$ cat src/rtl/mem_responder.sv
// Single-port 32x8 memory responder with a request/ready handshake.
// A configurable number of wait states separates acceptance and response.
module mem_responder #(
  parameter int WAIT_CYCLES = 1
) (
  input  logic       clock,
  input  logic       reset,
  input  logic       mem_read,
  input  logic       mem_write,
  input  logic       ir_on_adr,
  input  logic       pc_on_adr,
  input  logic [4:0] ir_adr,
  input  logic [4:0] pc_adr,
  input  logic [7:0] data_in,
  input  logic       prog_we,
  input  logic [4:0] prog_addr,
  input  logic [7:0] prog_data,
  output logic [7:0] data_out,
  output logic       mem_ready,
  output logic       busy,
  output logic       err
);

  typedef enum logic [1:0] {
    S_IDLE = 2'd0,
    S_WAIT = 2'd1,
    S_RESP = 2'd2
  } state_t;

  localparam logic [2:0] CNT_LOAD =
    (WAIT_CYCLES == 0) ? 3'd0 : 3'(WAIT_CYCLES - 1);

  state_t     state;
  state_t     state_nxt;
  logic [2:0] cnt;

  logic       lat_write;
  logic [4:0] lat_addr;
  logic [7:0] lat_data;

  logic [7:0] mem [32];

  logic       is_idle;
  logic       strobe;
  logic       op_one;
  logic       sel_one;
  logic       accept;
  logic       reject;
  logic [4:0] sel_addr;

  logic       do_access;
  logic       acc_write;
  logic [4:0] acc_addr;
  logic [7:0] acc_data;

  assign is_idle  = (state == S_IDLE);
  assign strobe   = mem_read | mem_write;
  assign op_one   = mem_read ^ mem_write;
  assign sel_one  = ir_on_adr ^ pc_on_adr;
  assign sel_addr = ir_on_adr ? ir_adr : pc_adr;

  // A loader write takes priority; the request is simply re-evaluated later.
  assign accept = is_idle & op_one & sel_one & ~prog_we;
  assign reject = is_idle & strobe & ~(op_one & sel_one) & ~prog_we;

  // With zero wait states the access happens on the accept edge,
  // so the live inputs are used instead of the latched copies.
  assign do_access = (state != S_RESP) & (state_nxt == S_RESP);
  assign acc_write = is_idle ? mem_write : lat_write;
  assign acc_addr  = is_idle ? sel_addr  : lat_addr;
  assign acc_data  = is_idle ? data_in   : lat_data;

  // State register
  always_ff @(posedge clock or posedge reset) begin
    if (reset) begin
      state <= S_IDLE;
    end else begin
      state <= state_nxt;
    end
  end

  // Next-state logic
  always_comb begin
    state_nxt = state;
    unique case (state)
      S_IDLE: begin
        if (accept) begin
          state_nxt = (WAIT_CYCLES == 0) ? S_RESP : S_WAIT;
        end
      end
      S_WAIT: begin
        if (cnt == 3'd0) begin
          state_nxt = S_RESP;
        end
      end
      S_RESP: begin
        state_nxt = S_IDLE;
      end
      default: begin
        state_nxt = S_IDLE;
      end
    endcase
  end

  // Handshake outputs decoded from state
  always_comb begin
    mem_ready = (state == S_RESP);
    busy      = (state != S_IDLE);
  end

  // Wait-state counter, loaded on accept and run down in WAIT
  always_ff @(posedge clock or posedge reset) begin
    if (reset) begin
      cnt <= 3'd0;
    end else if (accept) begin
      cnt <= CNT_LOAD;
    end else if (state == S_WAIT && cnt != 3'd0) begin
      cnt <= cnt - 3'd1;
    end
  end

  // Capture the request so later input changes are ignored
  always_ff @(posedge clock or posedge reset) begin
    if (reset) begin
      lat_write <= 1'b0;
      lat_addr  <= 5'd0;
      lat_data  <= 8'h00;
    end else if (accept) begin
      lat_write <= mem_write;
      lat_addr  <= sel_addr;
      lat_data  <= data_in;
    end
  end

  // Malformed-request pulse
  always_ff @(posedge clock or posedge reset) begin
    if (reset) begin
      err <= 1'b0;
    end else begin
      err <= reject;
    end
  end

  // Read data register, updated only by a completed read
  always_ff @(posedge clock or posedge reset) begin
    if (reset) begin
      data_out <= 8'h00;
    end else if (do_access && !acc_write) begin
      data_out <= mem[acc_addr];
    end
  end

  // Storage array: access writes and loader writes never coincide
  always_ff @(posedge clock or posedge reset) begin
    if (reset) begin
      for (int i = 0; i < 32; i++) begin
        mem[i] <= 8'h00;
      end
    end else if (do_access && acc_write) begin
      mem[acc_addr] <= acc_data;
    end else if (is_idle && prog_we) begin
      mem[prog_addr] <= prog_data;
    end
  end

endmodule

$ cat config.mk
export PLATFORM = ihp-sg13g2
export DESIGN_NAME = mem_responder
export DESIGN_NICKNAME = d
export VERILOG_FILES = /design/src/rtl/mem_responder.sv
export SDC_FILE = /design/constraint.sdc
export NUM_CORES = 1
export LEC_CHECK = 0
export BUFFER_PORTS_ARGS = -buffer_cell sg13g2_buf_2
export CORE_MARGIN = 20
export CORE_UTILIZATION = 50
export DETAILED_ROUTE_END_ITERATION = 16
export HOLD_SLACK_MARGIN = 0.03
export PLACE_DENSITY = 0.79
export SYNTH_ARGS = -nofsm -noshare
export SYNTH_HDL_FRONTEND = slang
export SYNTH_SLANG_ARGS = --single-unit
$ cat constraint.sdc
create_clock -name clock -period 10.6 [get_ports clock]
set_input_delay 2.12 -clock clock [delete_from_list [all_inputs] [get_ports clock]]
set_output_delay 2.12 -clock clock [all_outputs]
set_load 0.05 [all_outputs]
After elaboration in Yosys (flattened, before gate mapping). Cells that the tools add are included.

Register bits after elaboration: 284. Bits of input ports: 38. Output and inout bits: 11. Word-level logic and storage cells: 96.

Add/sub/neg operators: 1. Magnitude comparators: 4. Equal/unequal tests: 4. Muxes and demuxes: 20. Bitwise logic cells: 15. Reduce and logical (&&, ||, !) cells: 13.

Operators by type and width (count): bitwise mux 256 bit (2); two-way mux 256 bit (2); demux 8 bit (select 5 bit) (2); binary-select mux 8 bit (select 5 bit) (1); two-way mux 8 bit (5); greater-or-equal comparator 6 bit, second input constant (2); < comparator 6 x 1 -> 1 bit, second input constant (2); inverter 5 -> 6 bit (2); two-way mux 5 bit (2); bitwise AND 1 bit (8); logical AND 1 bit (6); two-way mux 3 bit (2); nonzero test 2 bit (3); == test 2 bit, second input constant (2); two-way mux 2 bit (2); case mux 2 bit (2 select lines) (1); logical NOT 3 bit (1); nonzero test 3 bit (1); subtractor 3 x 1 -> 3 bit, second input constant (1); == test 2 x 1 -> 1 bit, second input constant (1); logical NOT 2 bit (1); inequality test 2 bit, second input constant (1); inverter 1 bit (2); XOR 1 bit (2); 3 further kinds (3).

Depth between registers and ports, before layout. Gate-level depths: netlist of the first run.

Word-level depth: 10. Gate-level depth with buffers: 14. Mapped depth without buffers: 8.

Least setup slack after synthesis of the first run. Ideal clock, no wire load.

Path type: input to register. From: input ir_on_adr. To: register mem[184] in the netlist's numbering. Data arrival time: 3393 ps. Required time: 10478 ps. Slack: 7085 ps. Stages: 12. Path buffers: 5. Cell sequence: buf_16 > mux2_2 > mux2_2 > buf_8 > nor2_2 > and2_2 > buf_8 > nand2_2 > buf_8 > o21ai_1 > buf_8 > mux2_1.

Word-level cells in the longest chain between the ends: 9. Elaborated cells between the ends (all ways): 19. Classes of those cells: order compare (2); eq/ne (1); mux (8); bitwise (5); reduce/logical (3).

Ends and longest elaborated chain: from (decl) (line 10) `input logic ir_on_adr,`; two-way mux 5 bit / XOR 1 bit (equally long branches) (line 60, 59); two-way mux 5 bit / bitwise AND 1 bit (equally long branches) (line 70, 63); inverter 5 -> 6 bit (implied by the code) / bitwise AND 1 bit (equally long branches) (line 160, 63); greater-or-equal comparator 6 bit (implied by the code) (tied with other cells) (line 160) `mem[acc_addr] <= acc_data;`; logical AND 1 bit (implied by the code) / case mux 2 bit (2 select lines) (equally long branches) (line 160, 85); two-way mux 8 bit (implied by the code) / == test 2 bit (equally long branches) (line 160, 68); demux 8 bit (select 5 bit) / bitwise AND 1 bit (equally long branches) (line 160, 68); bitwise mux 256 bit / logical AND 1 bit (equally long branches) (line 160, 159); two-way mux 256 bit / nonzero test 2 bit (equally long branches); to (signal, indexed assignment) (line 160); to (signal, indexed assignment) (line 162) `mem[prog_addr] <= prog_data;`; to (decl) (line 41) `logic [7:0] mem [32];`.

Several ways; a longest one is shown, not always the timed one. A chain may end at the register's enable or synchronous reset.

Final worst setup path of the first run.
From: input ir_on_adr. To: register data_out[2].

Word-level cells in the longest chain between the ends: 8. Elaborated cells between the ends (all ways): 14. Classes of those cells: eq/ne (1); mux (7); bitwise (5); reduce/logical (1).

Ends and longest elaborated chain: parallel branches: the longest is 8 deep, another holds binary-select mux 8 bit (select 5 bit); to (signal assigned) (line 149) `data_out <= mem[acc_addr];`; to (decl) (line 18) `output logic [7:0] data_out,`.

Parallel ways; which one is timed is not known. The select of a mux whose other input is x is not followed.

==> impl_metrics.env, run 1 <==
export IMPL_status="completed"
export IMPL_synthDistinctLibCells=36
export IMPL_slew_headroom_pct=71.6
export IMPL_power_uw=2920
export IMPL_num_tap_cells=0
export IMPL_finalCritPeriodShare_pct=40.1
export IMPL_total_power_per_unit_cell_area_mw_per_mm2=90.4
export IMPL_fillCellCount=3209
export IMPL_min_to="mem[23]"
export IMPL_register_area_mm2=0.0139
export IMPL_ant_nets=0
export IMPL_final_hold_viol_count=0
export IMPL_leakage_power_total_uw=2.01
export IMPL_die_height_um=289
export IMPL_drc=0
export IMPL_place_congestion=0.558
export IMPL_synthesis_area_per_instance_um2=18.3
export IMPL_multi_input_area_mm2=0.0141
export IMPL_final_critical_path_setup_slack_ns=6.34
export IMPL_globalRouteTotalUtil_pct=10.9
export IMPL_die_area_mm2=0.0837
export IMPL_routed_via_count_divided_by_cell_count=7.88
export IMPL_first_global_vias=13600
export IMPL_worst_ep_required_time_ns=10.78
export IMPL_rows=65
export IMPL_number_of_diodes_added_for_antenna_fixing=0
export IMPL_area_of_the_core_mm2=0.0611
export IMPL_vias=14100
export IMPL_layout_cells_most_common="sg13g2_dfrbpq_1"
export IMPL_cts_repair_resized=0
export IMPL_finalWorstPathRequiredPeriod_ns=4.26
export IMPL_worstHoldStart="mem[23]"
export IMPL_end_kind="flip-flop"
export IMPL_worst_r2r_cell_count=11
export IMPL_clock_fmax_ghz=0.235
export IMPL_path_class="input port to flip-flop"
export IMPL_tritoncts="done"
export IMPL_place_hpwl_mm=53.5
export IMPL_fin_nets=1821
export IMPL_clock_skew_final_ns=0.0147
export IMPL_drv_cap=0
export IMPL_cts_max_path_buffers=3
export IMPL_number_of_antenna_violations_at_the_first_check_in_global_routing=0
export IMPL_finish_cell_count_without_fillers=1786
export IMPL_synthesis_area_mm2=0.0311
export IMPL_insertion_delay_ns=0.31
export IMPL_max_fanout_violation_count=0
export IMPL_synth_warnings=1
export IMPL_startpoint_type="input port"
export IMPL_clkSinkCount=284
export IMPL_timing_max_transition_violations_final=0
export IMPL_routed_wl_mm=71.4
export IMPL_clkTransAtPathRegs_ns=0.03
export IMPL_synth_cells=1698
export IMPL_dr_wl_cell_um=40.0
export IMPL_cts_htree_levels=3
export IMPL_post_route_cells_drive_above_1_share_pct=6.33
export IMPL_timing_critical_path_fanout_max=8
export IMPL_grt_start_max_net_pins=9
export IMPL_area_growth_synth_to_final_pct=3.80
export IMPL_final_cell_area_mm2=0.0322
export IMPL_ys_seq_area_share_pct=44.8
export IMPL_gr_usage_metal4_pct=0.860
export IMPL_starting_drc_count_in_detailed_routing=1248
export IMPL_postSynthRegisterBits=284
export IMPL_initial_core_util_pct=50.9
export IMPL_cp_arrival_ns=4.43
export IMPL_busiest_layer="Metal2"
export IMPL_setup_violations=0
export IMPL_worstReg2RegEnd="data_out[3]"
export IMPL_whs_path_depth=2
export IMPL_i_o_pins=49
export IMPL_wire_length_of_the_first_global_routing_pass_mm=106
export IMPL_worst_hold_path_type="flip-flop to flip-flop"
export IMPL_groute_layer_metal3_usage_pct=17.5
export IMPL_r2r_slack_ns=7.84
export IMPL_synthesis_nets=1736
export IMPL_numPortBuffers=48
export IMPL_clock_tree_root_cell="sg13g2_buf_8"
export IMPL_cts_repair_timing_setup_buffer_count=0
export IMPL_die_width_um=289
export IMPL_number_of_placed_instances_with_taps_included=1736
export IMPL_worst_slew_pin_transition_ns=0.713
export IMPL_worstReg2RegStart="state[1]"
export IMPL_postCtsHoldBufs=0
export IMPL_first_pass_drt_iterations=5
export IMPL_worst_ir_drop_vdd_v=0.00184
export IMPL_global_route_usage_metal2_pct=26.1
export IMPL_setup_repair_after_global_routing_missed_its_margin="false"
export IMPL_cts_buffers=45
export IMPL_globalRoute_totalOverflow=0
export IMPL_timing_setup_tns_ns=0
export IMPL_instance_area_at_placement_mm2=0.0302
export IMPL_layout_common_cells="sg13g2_dfrbpq_1 (284), sg13g2_nand2_1 (283), sg13g2_o21ai_1 (267)"
export IMPL_preCtsSetupSlack_ns=6.11
[critical path, cell delays in order]
cell and delay, ns:
sg13g2_buf_2 0.10, sg13g2_mux2_1 0.21, sg13g2_mux2_1 0.19, sg13g2_buf_1 0.21, sg13g2_buf_1 0.27, sg13g2_buf_1 0.35, sg13g2_buf_1 0.33, sg13g2_mux4_1 0.30
sg13g2_a22oi_1 0.11, sg13g2_and4_1 0.18, sg13g2_a22oi_1 0.06
[kinds of logic (layout without fill, tap and decap cells)]
| kind of cell | count (synthesis) | after routing | synth area share, % |
|---|---|---|---|
| muxes | 293 | 293 | 21.1 |
| AOI/OAI and AO/OA | 405 | 405 | 12.6 |
| and+or+nand+nor | 457 | 457 | 11.6 |
| buffers and inverters | 257 | 345 | 9.86 |
| DFF | 284 | 284 | 44.8 |
| xor gates and xnor gates | 2 | 2 | 0.0935 |
[layout make-up]
cell class / count / share of cell area [%]
inverter: 15 / 0.270
sequential: 284 / 43.1
multi-input combinational: 1157 / 43.7
timing repair buffer: 280 / 6.57
clock inverter: 1 / 0.0338
clock buffer: 49 / 6.28
[report_power, final]
group | internal, µW | switching (µW)
combinational | 190 | 226
sequential | 1530 | 32.1
clock | 609 | 328
total | 2330 | 586
[worst max-delay path by stage]
stage,cells after the start,end,startpoint
final,11,data_out[2],ir_on_adr
after global placement,11,data_out[2],ir_on_adr
after CTS,11,data_out[2],ir_on_adr
after detailed placement,11,data_out[2],ir_on_adr
after floorplan,1,cnt[0],reset
after global routing,11,data_out[3],ir_on_adr
[cell usage after synthesis (all sizes together)]
master	n	area share [%]
a21oi	26	0.76
nor2	73	1.8
xnor2	2	0.093
a221oi	9	0.42
or2	13	0.38
dfrbpq	284	45
nand4	3	0.11
nand3b	6	0.25
mux4	61	7.5
and3	6	0.25
nand2	286	6.7
mux2	232	14
a21o	5	0.20
a22oi	98	3.4
nor3	4	0.12
buf	242	9.6
nand3	12	0.35
and4	2	0.093
inv	15	0.28
o21ai	267	7.8
nand2b	15	0.46
and2	28	0.82
nor2b	7	0.23
or4	1	0.047
or3	1	0.041
[through the flow]
stage / utilization [%] / hold WS [ns]
final: 52.8 / 0.284
after global routing: 52.8 / 0.298
after CTS: 52.8 / 0.283
after detailed placement: 49.5 / 0.276
after global placement: 49.5 / 0.271
after floorplan: - / 0.262
[layer usage]
| metal | vias to the layer above | wire, µm |
|---|---|---|
| Metal5 | - | 223 |
| Metal4 | 22 | 6760 |
| Metal3 | 917 | 32100 |
| Metal2 | 6755 | 32400 |
| Metal1 | 6388 | - |
[sequential cells by signal (all words and copies together) (netlist names)]
name       flops
cnt            3
data_out       8
err            1
lat_addr       5
lat_data       8
lat_write      1
mem          256
state          2
No activity file was read; power rests on OpenSTA's default activity.
==> run 2, diff against run 1 <==
==> constraint.sdc (replaced) <==
create_clock -name clock -period 4.2 [get_ports clock]
set_input_delay 0.84 -clock clock [delete_from_list [all_inputs] [get_ports clock]]
set_output_delay 0.84 -clock clock [all_outputs]
set_load 0.05 [all_outputs]
==> run 2 against run 1 <==
Combinational power grew to 2.5 times the previous value. Wire length fell by 1.8%. Setup slack lost 4.9 ns. Core utilization rose by 0.050 points. Total power grew to 2.5 times the previous value. Largest cell class unchanged. Largest power group unchanged.
==> impl_metrics.env, run 2 (synthesized netlist as in run 1, its figures left out) <==
export IMPL_status="completed"
export IMPL_final_cell_area_mm2=0.0323
export IMPL_clkTransAtPathRegs_ns=0.03
export IMPL_clkSinkCount=284
export IMPL_fin_nets=1825
export IMPL_cts_buffers=45
export IMPL_area_growth_synth_to_final_pct=3.90
export IMPL_worst_slew_pin_transition_ns=0.686
export IMPL_clock_tree_root_cell="sg13g2_buf_8"
export IMPL_largest_register_ffs=256
export IMPL_cp_cell_sequence="buf_2 -> mux2_1 -> mux2_1 -> buf_1 -> buf_1 -> buf_1 -> buf_1 -> mux4_1 -> nand3_1 -> nand2b_1 -> o21ai_1 -> a22oi_1"
export IMPL_total_stage_count_of_the_critical_path=12
export IMPL_place_hpwl_mm=52.9
export IMPL_dr_wl_cell_um=39.2
export IMPL_first_pass_drt_iterations=5
export IMPL_cts_repair_resized=0
export IMPL_instance_area_at_placement_mm2=0.0302
export IMPL_layout_top_registers="mem x256, data_out x8, lat_data x8"
export IMPL_worstPathBufferInverterCount=5
export IMPL_wire_length_of_the_first_global_routing_pass_mm=105
export IMPL_final_hold_viol_count=0
export IMPL_number_of_placed_instances_with_taps_included=1740
export IMPL_drc=0
export IMPL_layout_common_cells="sg13g2_dfrbpq_1 (284), sg13g2_nand2_1 (283), sg13g2_o21ai_1 (267)"
export IMPL_clock_fmax_ghz=0.362
export IMPL_grt_start_max_net_pins=9
export IMPL_area_of_the_core_mm2=0.0611
export IMPL_die_height_um=289
export IMPL_cts_htree_levels=3
export IMPL_cpLargestDelayFamily="buffers and inverters"
export IMPL_first_global_vias=13600
export IMPL_number_of_diodes_added_for_antenna_fixing=0
export IMPL_rows=65
export IMPL_routed_wl_mm=70.1
export IMPL_setup_violations=0
export IMPL_hold_worst_slack_ns=0.284
export IMPL_slew_headroom_pct=72.6
export IMPL_cts_repair_timing_setup_buffer_count=0
export IMPL_starting_drc_count_in_detailed_routing=1173
export IMPL_layout_cells_most_common="sg13g2_dfrbpq_1"
export IMPL_postCtsHoldBufs=0
export IMPL_path_class="input port to flip-flop"
export IMPL_drv_cap=0
export IMPL_place_congestion=0.524
export IMPL_setup_repair_after_global_routing_missed_its_margin="false"
export IMPL_startpoint_type="input port"
export IMPL_insertion_delay_ns=0.31
export IMPL_cts_max_path_buffers=3
export IMPL_globalRouteTotalUtil_pct=10.7
export IMPL_worst_hold_path_type="flip-flop to flip-flop"
export IMPL_tritoncts="done"
export IMPL_leakage_power_total_uw=2.01
export IMPL_total_power_per_unit_cell_area_mw_per_mm2=228
export IMPL_critical_path_most_common_cell="sg13g2_buf_1"
export IMPL_globalRoute_totalOverflow=0
export IMPL_max_flop_register="mem"
export IMPL_cp_arrival_ns=2.94
export IMPL_finish_cell_count_without_fillers=1790
export IMPL_finalCritPeriodShare_pct=65.8
export IMPL_worst_ir_drop_vdd_v=0.00735
export IMPL_clock_skew_final_ns=0.00572
export IMPL_max_fanout_violation_count=0
export IMPL_initial_core_util_pct=50.9
export IMPL_die_area_mm2=0.0837
export IMPL_worst_r2r_cell_count=11
export IMPL_number_of_antenna_violations_at_the_first_check_in_global_routing=0
export IMPL_ant_nets=0
export IMPL_timing_max_transition_violations_final=0
export IMPL_whs_path_depth=2
export IMPL_routed_via_count_divided_by_cell_count=7.86
export IMPL_finalWorstPathRequiredPeriod_ns=2.76
export IMPL_numPortBuffers=48
export IMPL_timing_critical_path_fanout_max=8
export IMPL_timing_setup_tns_ns=0
export IMPL_die_width_um=289
export IMPL_post_route_cells_drive_above_1_share_pct=6.37
export IMPL_end_kind="flip-flop"
export IMPL_i_o_pins=49
export IMPL_num_tap_cells=0
export IMPL_crit_path_max_incr_delay_ns=0.30
export IMPL_worst_ep_required_time_ns=4.38
export IMPL_vias=14100
export IMPL_critical_path_slowest_cell="sg13g2_buf_1"
run 2: cell type report:
cell class,instances,area (µm²)
timing repair buffer,284,2150
fill,3223,28800
sequential,284,13900
inverter,15,88.9
multi-input combinational,1157,14100
clock buffer,49,2030
clock inverter,1,10.9
run 2: per-stage QoR:
step / power, µW / util, % / setup slack (ns)
after floorplan: 4820 / - / 0.730
after global placement: 4970 / 49.5 / 1.24
after detailed placement: 4990 / 49.5 / 1.16
after CTS: 7320 / 52.8 / 1.49
after global routing: 7480 / 52.8 / 1.37
final: 7350 / 52.8 / 1.44
run 2: metal layers:
metal   wire length [µm]  vias to the layer above  track usage (%)
Metal1                 -                     6394                -
Metal2             32000                     6770             25.8
Metal4              6870                       31             1.39
Metal3             31100                      879             16.7
Metal5               232                        -           0.0490
run 2: worst min-delay path: cells and delay by family (launching register included):
| family | cells | cell delay [ns] |
|---|---|---|
| simple gates | 1 | 0.04 |
| compound gates | 1 | 0.04 |
| flops | 1 | 0.18 |
run 2: worst paths after layout:
check                          start     endpoint  slack [ns]
max in group asynchronous      reset      mem[38]        2.36
hold reg to reg              mem[25]      mem[25]        0.28
min in group asynchronous      reset     mem[196]        1.00
hold / removal               mem[25]      mem[25]        0.28
setup / recovery           ir_on_adr  data_out[0]        1.44
setup reg to reg            state[1]     mem[212]        1.63
run 2: report_power, final:
group	switching, µW	internal [µW]
logic	571	480
clock network	824	1540
registers	72.9	3860
total	1470	5880
==> run 3, diff against run 2 <==
==> constraint.sdc (replaced) <==
create_clock -name clock -period 2.61 [get_ports clock]
set_input_delay 0.522 -clock clock [delete_from_list [all_inputs] [get_ports clock]]
set_output_delay 0.522 -clock clock [all_outputs]
set_load 0.05 [all_outputs]
==> run 3 against run 2 <==
Hold slack worse by 0.0018 ns. Die area stayed put. Total power is 61% higher. Highest routed layer unchanged. Setup slack worse by 1.2 ns. Critical endpoint is now data_out[7]. Cell area is 1.1% higher. Largest power group unchanged. Sequential share of layout area is 0.49 points lower. Sequential power is 61% higher. Clock-buffer cell count stayed put. Global-route usage hardly changed. Via count is 0.58% higher. Register-to-register slack worse by 1.4 ns. Wire length is 0.84% higher.
==> impl_metrics.env, run 3 (synthesized netlist as in run 1, its figures left out) <==
export IMPL_status="completed"
export IMPL_min_to="mem[9]"
export IMPL_clkSinkCount=284
export IMPL_worst_ep_required_time_ns=2.79
export IMPL_layout_common_cells="sg13g2_dfrbpq_1 (284), sg13g2_nand2_1 (283), sg13g2_o21ai_1 (267)"
export IMPL_timing_critical_path_fanout_max=8
export IMPL_area_growth_synth_to_final_pct=5.09
export IMPL_place_hpwl_mm=52.2
export IMPL_path_class="flip-flop to flip-flop"
export IMPL_globalRouteTotalUtil_pct=10.7
export IMPL_fin_nets=1851
export IMPL_routed_via_count_divided_by_cell_count=7.80
export IMPL_drc=0
export IMPL_first_global_vias=13600
export IMPL_clock_tree_root_cell="sg13g2_buf_8"
export IMPL_worst_r2r_cell_count=9
export IMPL_grt_start_max_net_pins=9
export IMPL_number_of_antenna_violations_at_the_first_check_in_global_routing=0
export IMPL_globalRoute_totalOverflow=0
export IMPL_max_flop_register="mem"
export IMPL_worstHoldStart="mem[9]"
export IMPL_place_congestion=0.532
export IMPL_dr_wl_cell_um=38.9
export IMPL_clkTransAtPathRegs_ns=0.03
export IMPL_leakage_power_total_uw=1.99
export IMPL_worstReg2RegStart="state[1]"
export IMPL_die_height_um=289
export IMPL_timing_max_transition_violations_final=0
export IMPL_setup_repair_after_global_routing_missed_its_margin="false"
export IMPL_cts_buffers=45
export IMPL_worst_hold_path_type="flip-flop to flip-flop"
export IMPL_numPortBuffers=48
export IMPL_cts_repair_resized=0
export IMPL_drv_cap=0
export IMPL_rows=65
export IMPL_cts_max_path_buffers=3
export IMPL_die_area_mm2=0.0837
export IMPL_ant_nets=0
export IMPL_layout_cells_most_common="sg13g2_dfrbpq_1"
export IMPL_post_route_cells_drive_above_1_share_pct=8.20
export IMPL_starting_drc_count_in_detailed_routing=1120
export IMPL_clock_skew_final_ns=0.0103
export IMPL_area_of_the_core_mm2=0.0611
export IMPL_die_width_um=289
export IMPL_finalWorstPathRequiredPeriod_ns=2.34
export IMPL_max_fanout_violation_count=0
export IMPL_whs_path_depth=2
export IMPL_routed_wl_mm=70.7
export IMPL_tritoncts="done"
export IMPL_end_kind="flip-flop"
export IMPL_num_tap_cells=0
export IMPL_clock_fmax_ghz=0.427
export IMPL_worstReg2RegEnd="data_out[7]"
export IMPL_multi_input_area_mm2=0.0141
export IMPL_vias=14200
export IMPL_timing_setup_tns_ns=0
export IMPL_cts_htree_levels=3
export IMPL_startpoint_type="flip-flop"
export IMPL_worst_slew_pin_transition_ns=0.644
export IMPL_i_o_pins=49
export IMPL_power_uw=11900
export IMPL_slew_headroom_pct=74.3
export IMPL_final_hold_viol_count=0
export IMPL_r2r_slack_ns=0.27
export IMPL_initial_core_util_pct=50.9
export IMPL_cts_repair_timing_setup_buffer_count=0
export IMPL_worst_ir_drop_vdd_v=0.00618
export IMPL_cp_arrival_ns=2.52
export IMPL_layout_top_registers="mem x256, data_out x8, lat_data x8"
export IMPL_wire_length_of_the_first_global_routing_pass_mm=104
export IMPL_number_of_diodes_added_for_antenna_fixing=0
export IMPL_total_power_per_unit_cell_area_mw_per_mm2=363
export IMPL_first_pass_drt_iterations=5
export IMPL_fillCellCount=3207
export IMPL_insertion_delay_ns=0.31
export IMPL_finalCritPeriodShare_pct=89.7
export IMPL_setup_violations=0
export IMPL_largest_register_ffs=256
export IMPL_postCtsHoldBufs=0
export IMPL_register_area_mm2=0.0139
export IMPL_hold_worst_slack_ns=0.282
## run 3: cell types whose count changed in the layout (fill, tap and decap cells not counted)
cell / change
sg13g2_buf_8: +6
sg13g2_inv_2: -1
sg13g2_buf_1: -9
sg13g2_buf_2: +24
sg13g2_buf_4: +5
sg13g2_inv_4: +1
## run 3: how the worst max path moves through the flow
stage / slack (ns) / end / from / depth (start not counted)
CTS: 0.31 / mem[196] / state[1] / 10
global placement: 0.20 / data_out[7] / ir_on_adr / 9
floorplan: 0.64 / cnt[0] / reset / 1
finish: 0.27 / data_out[7] / state[1] / 9
detailed placement: 0.14 / data_out[7] / ir_on_adr / 9
global route: 0.17 / mem[196] / state[1] / 10
## run 3: metal layers
metal   up-vias  wire length [µm]  global-route usage (%)
Metal1     6449                 -                       -
Metal2     6740             31900                    25.9
Metal3      934             31400                    16.9
Metal4       33              7250                    1.12
Metal5        -               223                       0
## run 3: where the power goes
group	internal, µW	switching, µW
combinational	806	932
sequential	6210	116
clock	2470	1320
total	9490	2370
## run 3: cell type report
type / instances / area share [%]
clock buffer: 49 / 6.21
multi-input combinational: 1157 / 43.2
clock inverter: 1 / 0.0333
sequential: 284 / 42.6
timing repair buffer: 310 / 7.70
inverter: 15 / 0.283
## run 3: critical path: stages (launching register included)
cell	delay, ns
sg13g2_dfrbpq_1	0.18
sg13g2_nor2_1	0.16
sg13g2_buf_1	0.26
sg13g2_mux2_1	0.34
sg13g2_buf_2	0.28
sg13g2_buf_4	0.23
sg13g2_mux4_1	0.22
sg13g2_a221oi_1	0.28
sg13g2_and3_1	0.19
sg13g2_a22oi_1	0.07
## run 3: metrics by stage
step	setup slack [ns]	instances	util, %	instance area (µm²)
floorplan	0.638	1698	-	31100
global placement	0.204	1766	50.1	30600
detailed placement	0.143	1766	50.1	30600
CTS	0.307	1816	53.4	32600
global route	0.175	1816	53.4	32600
finish	0.269	1816	53.4	32600
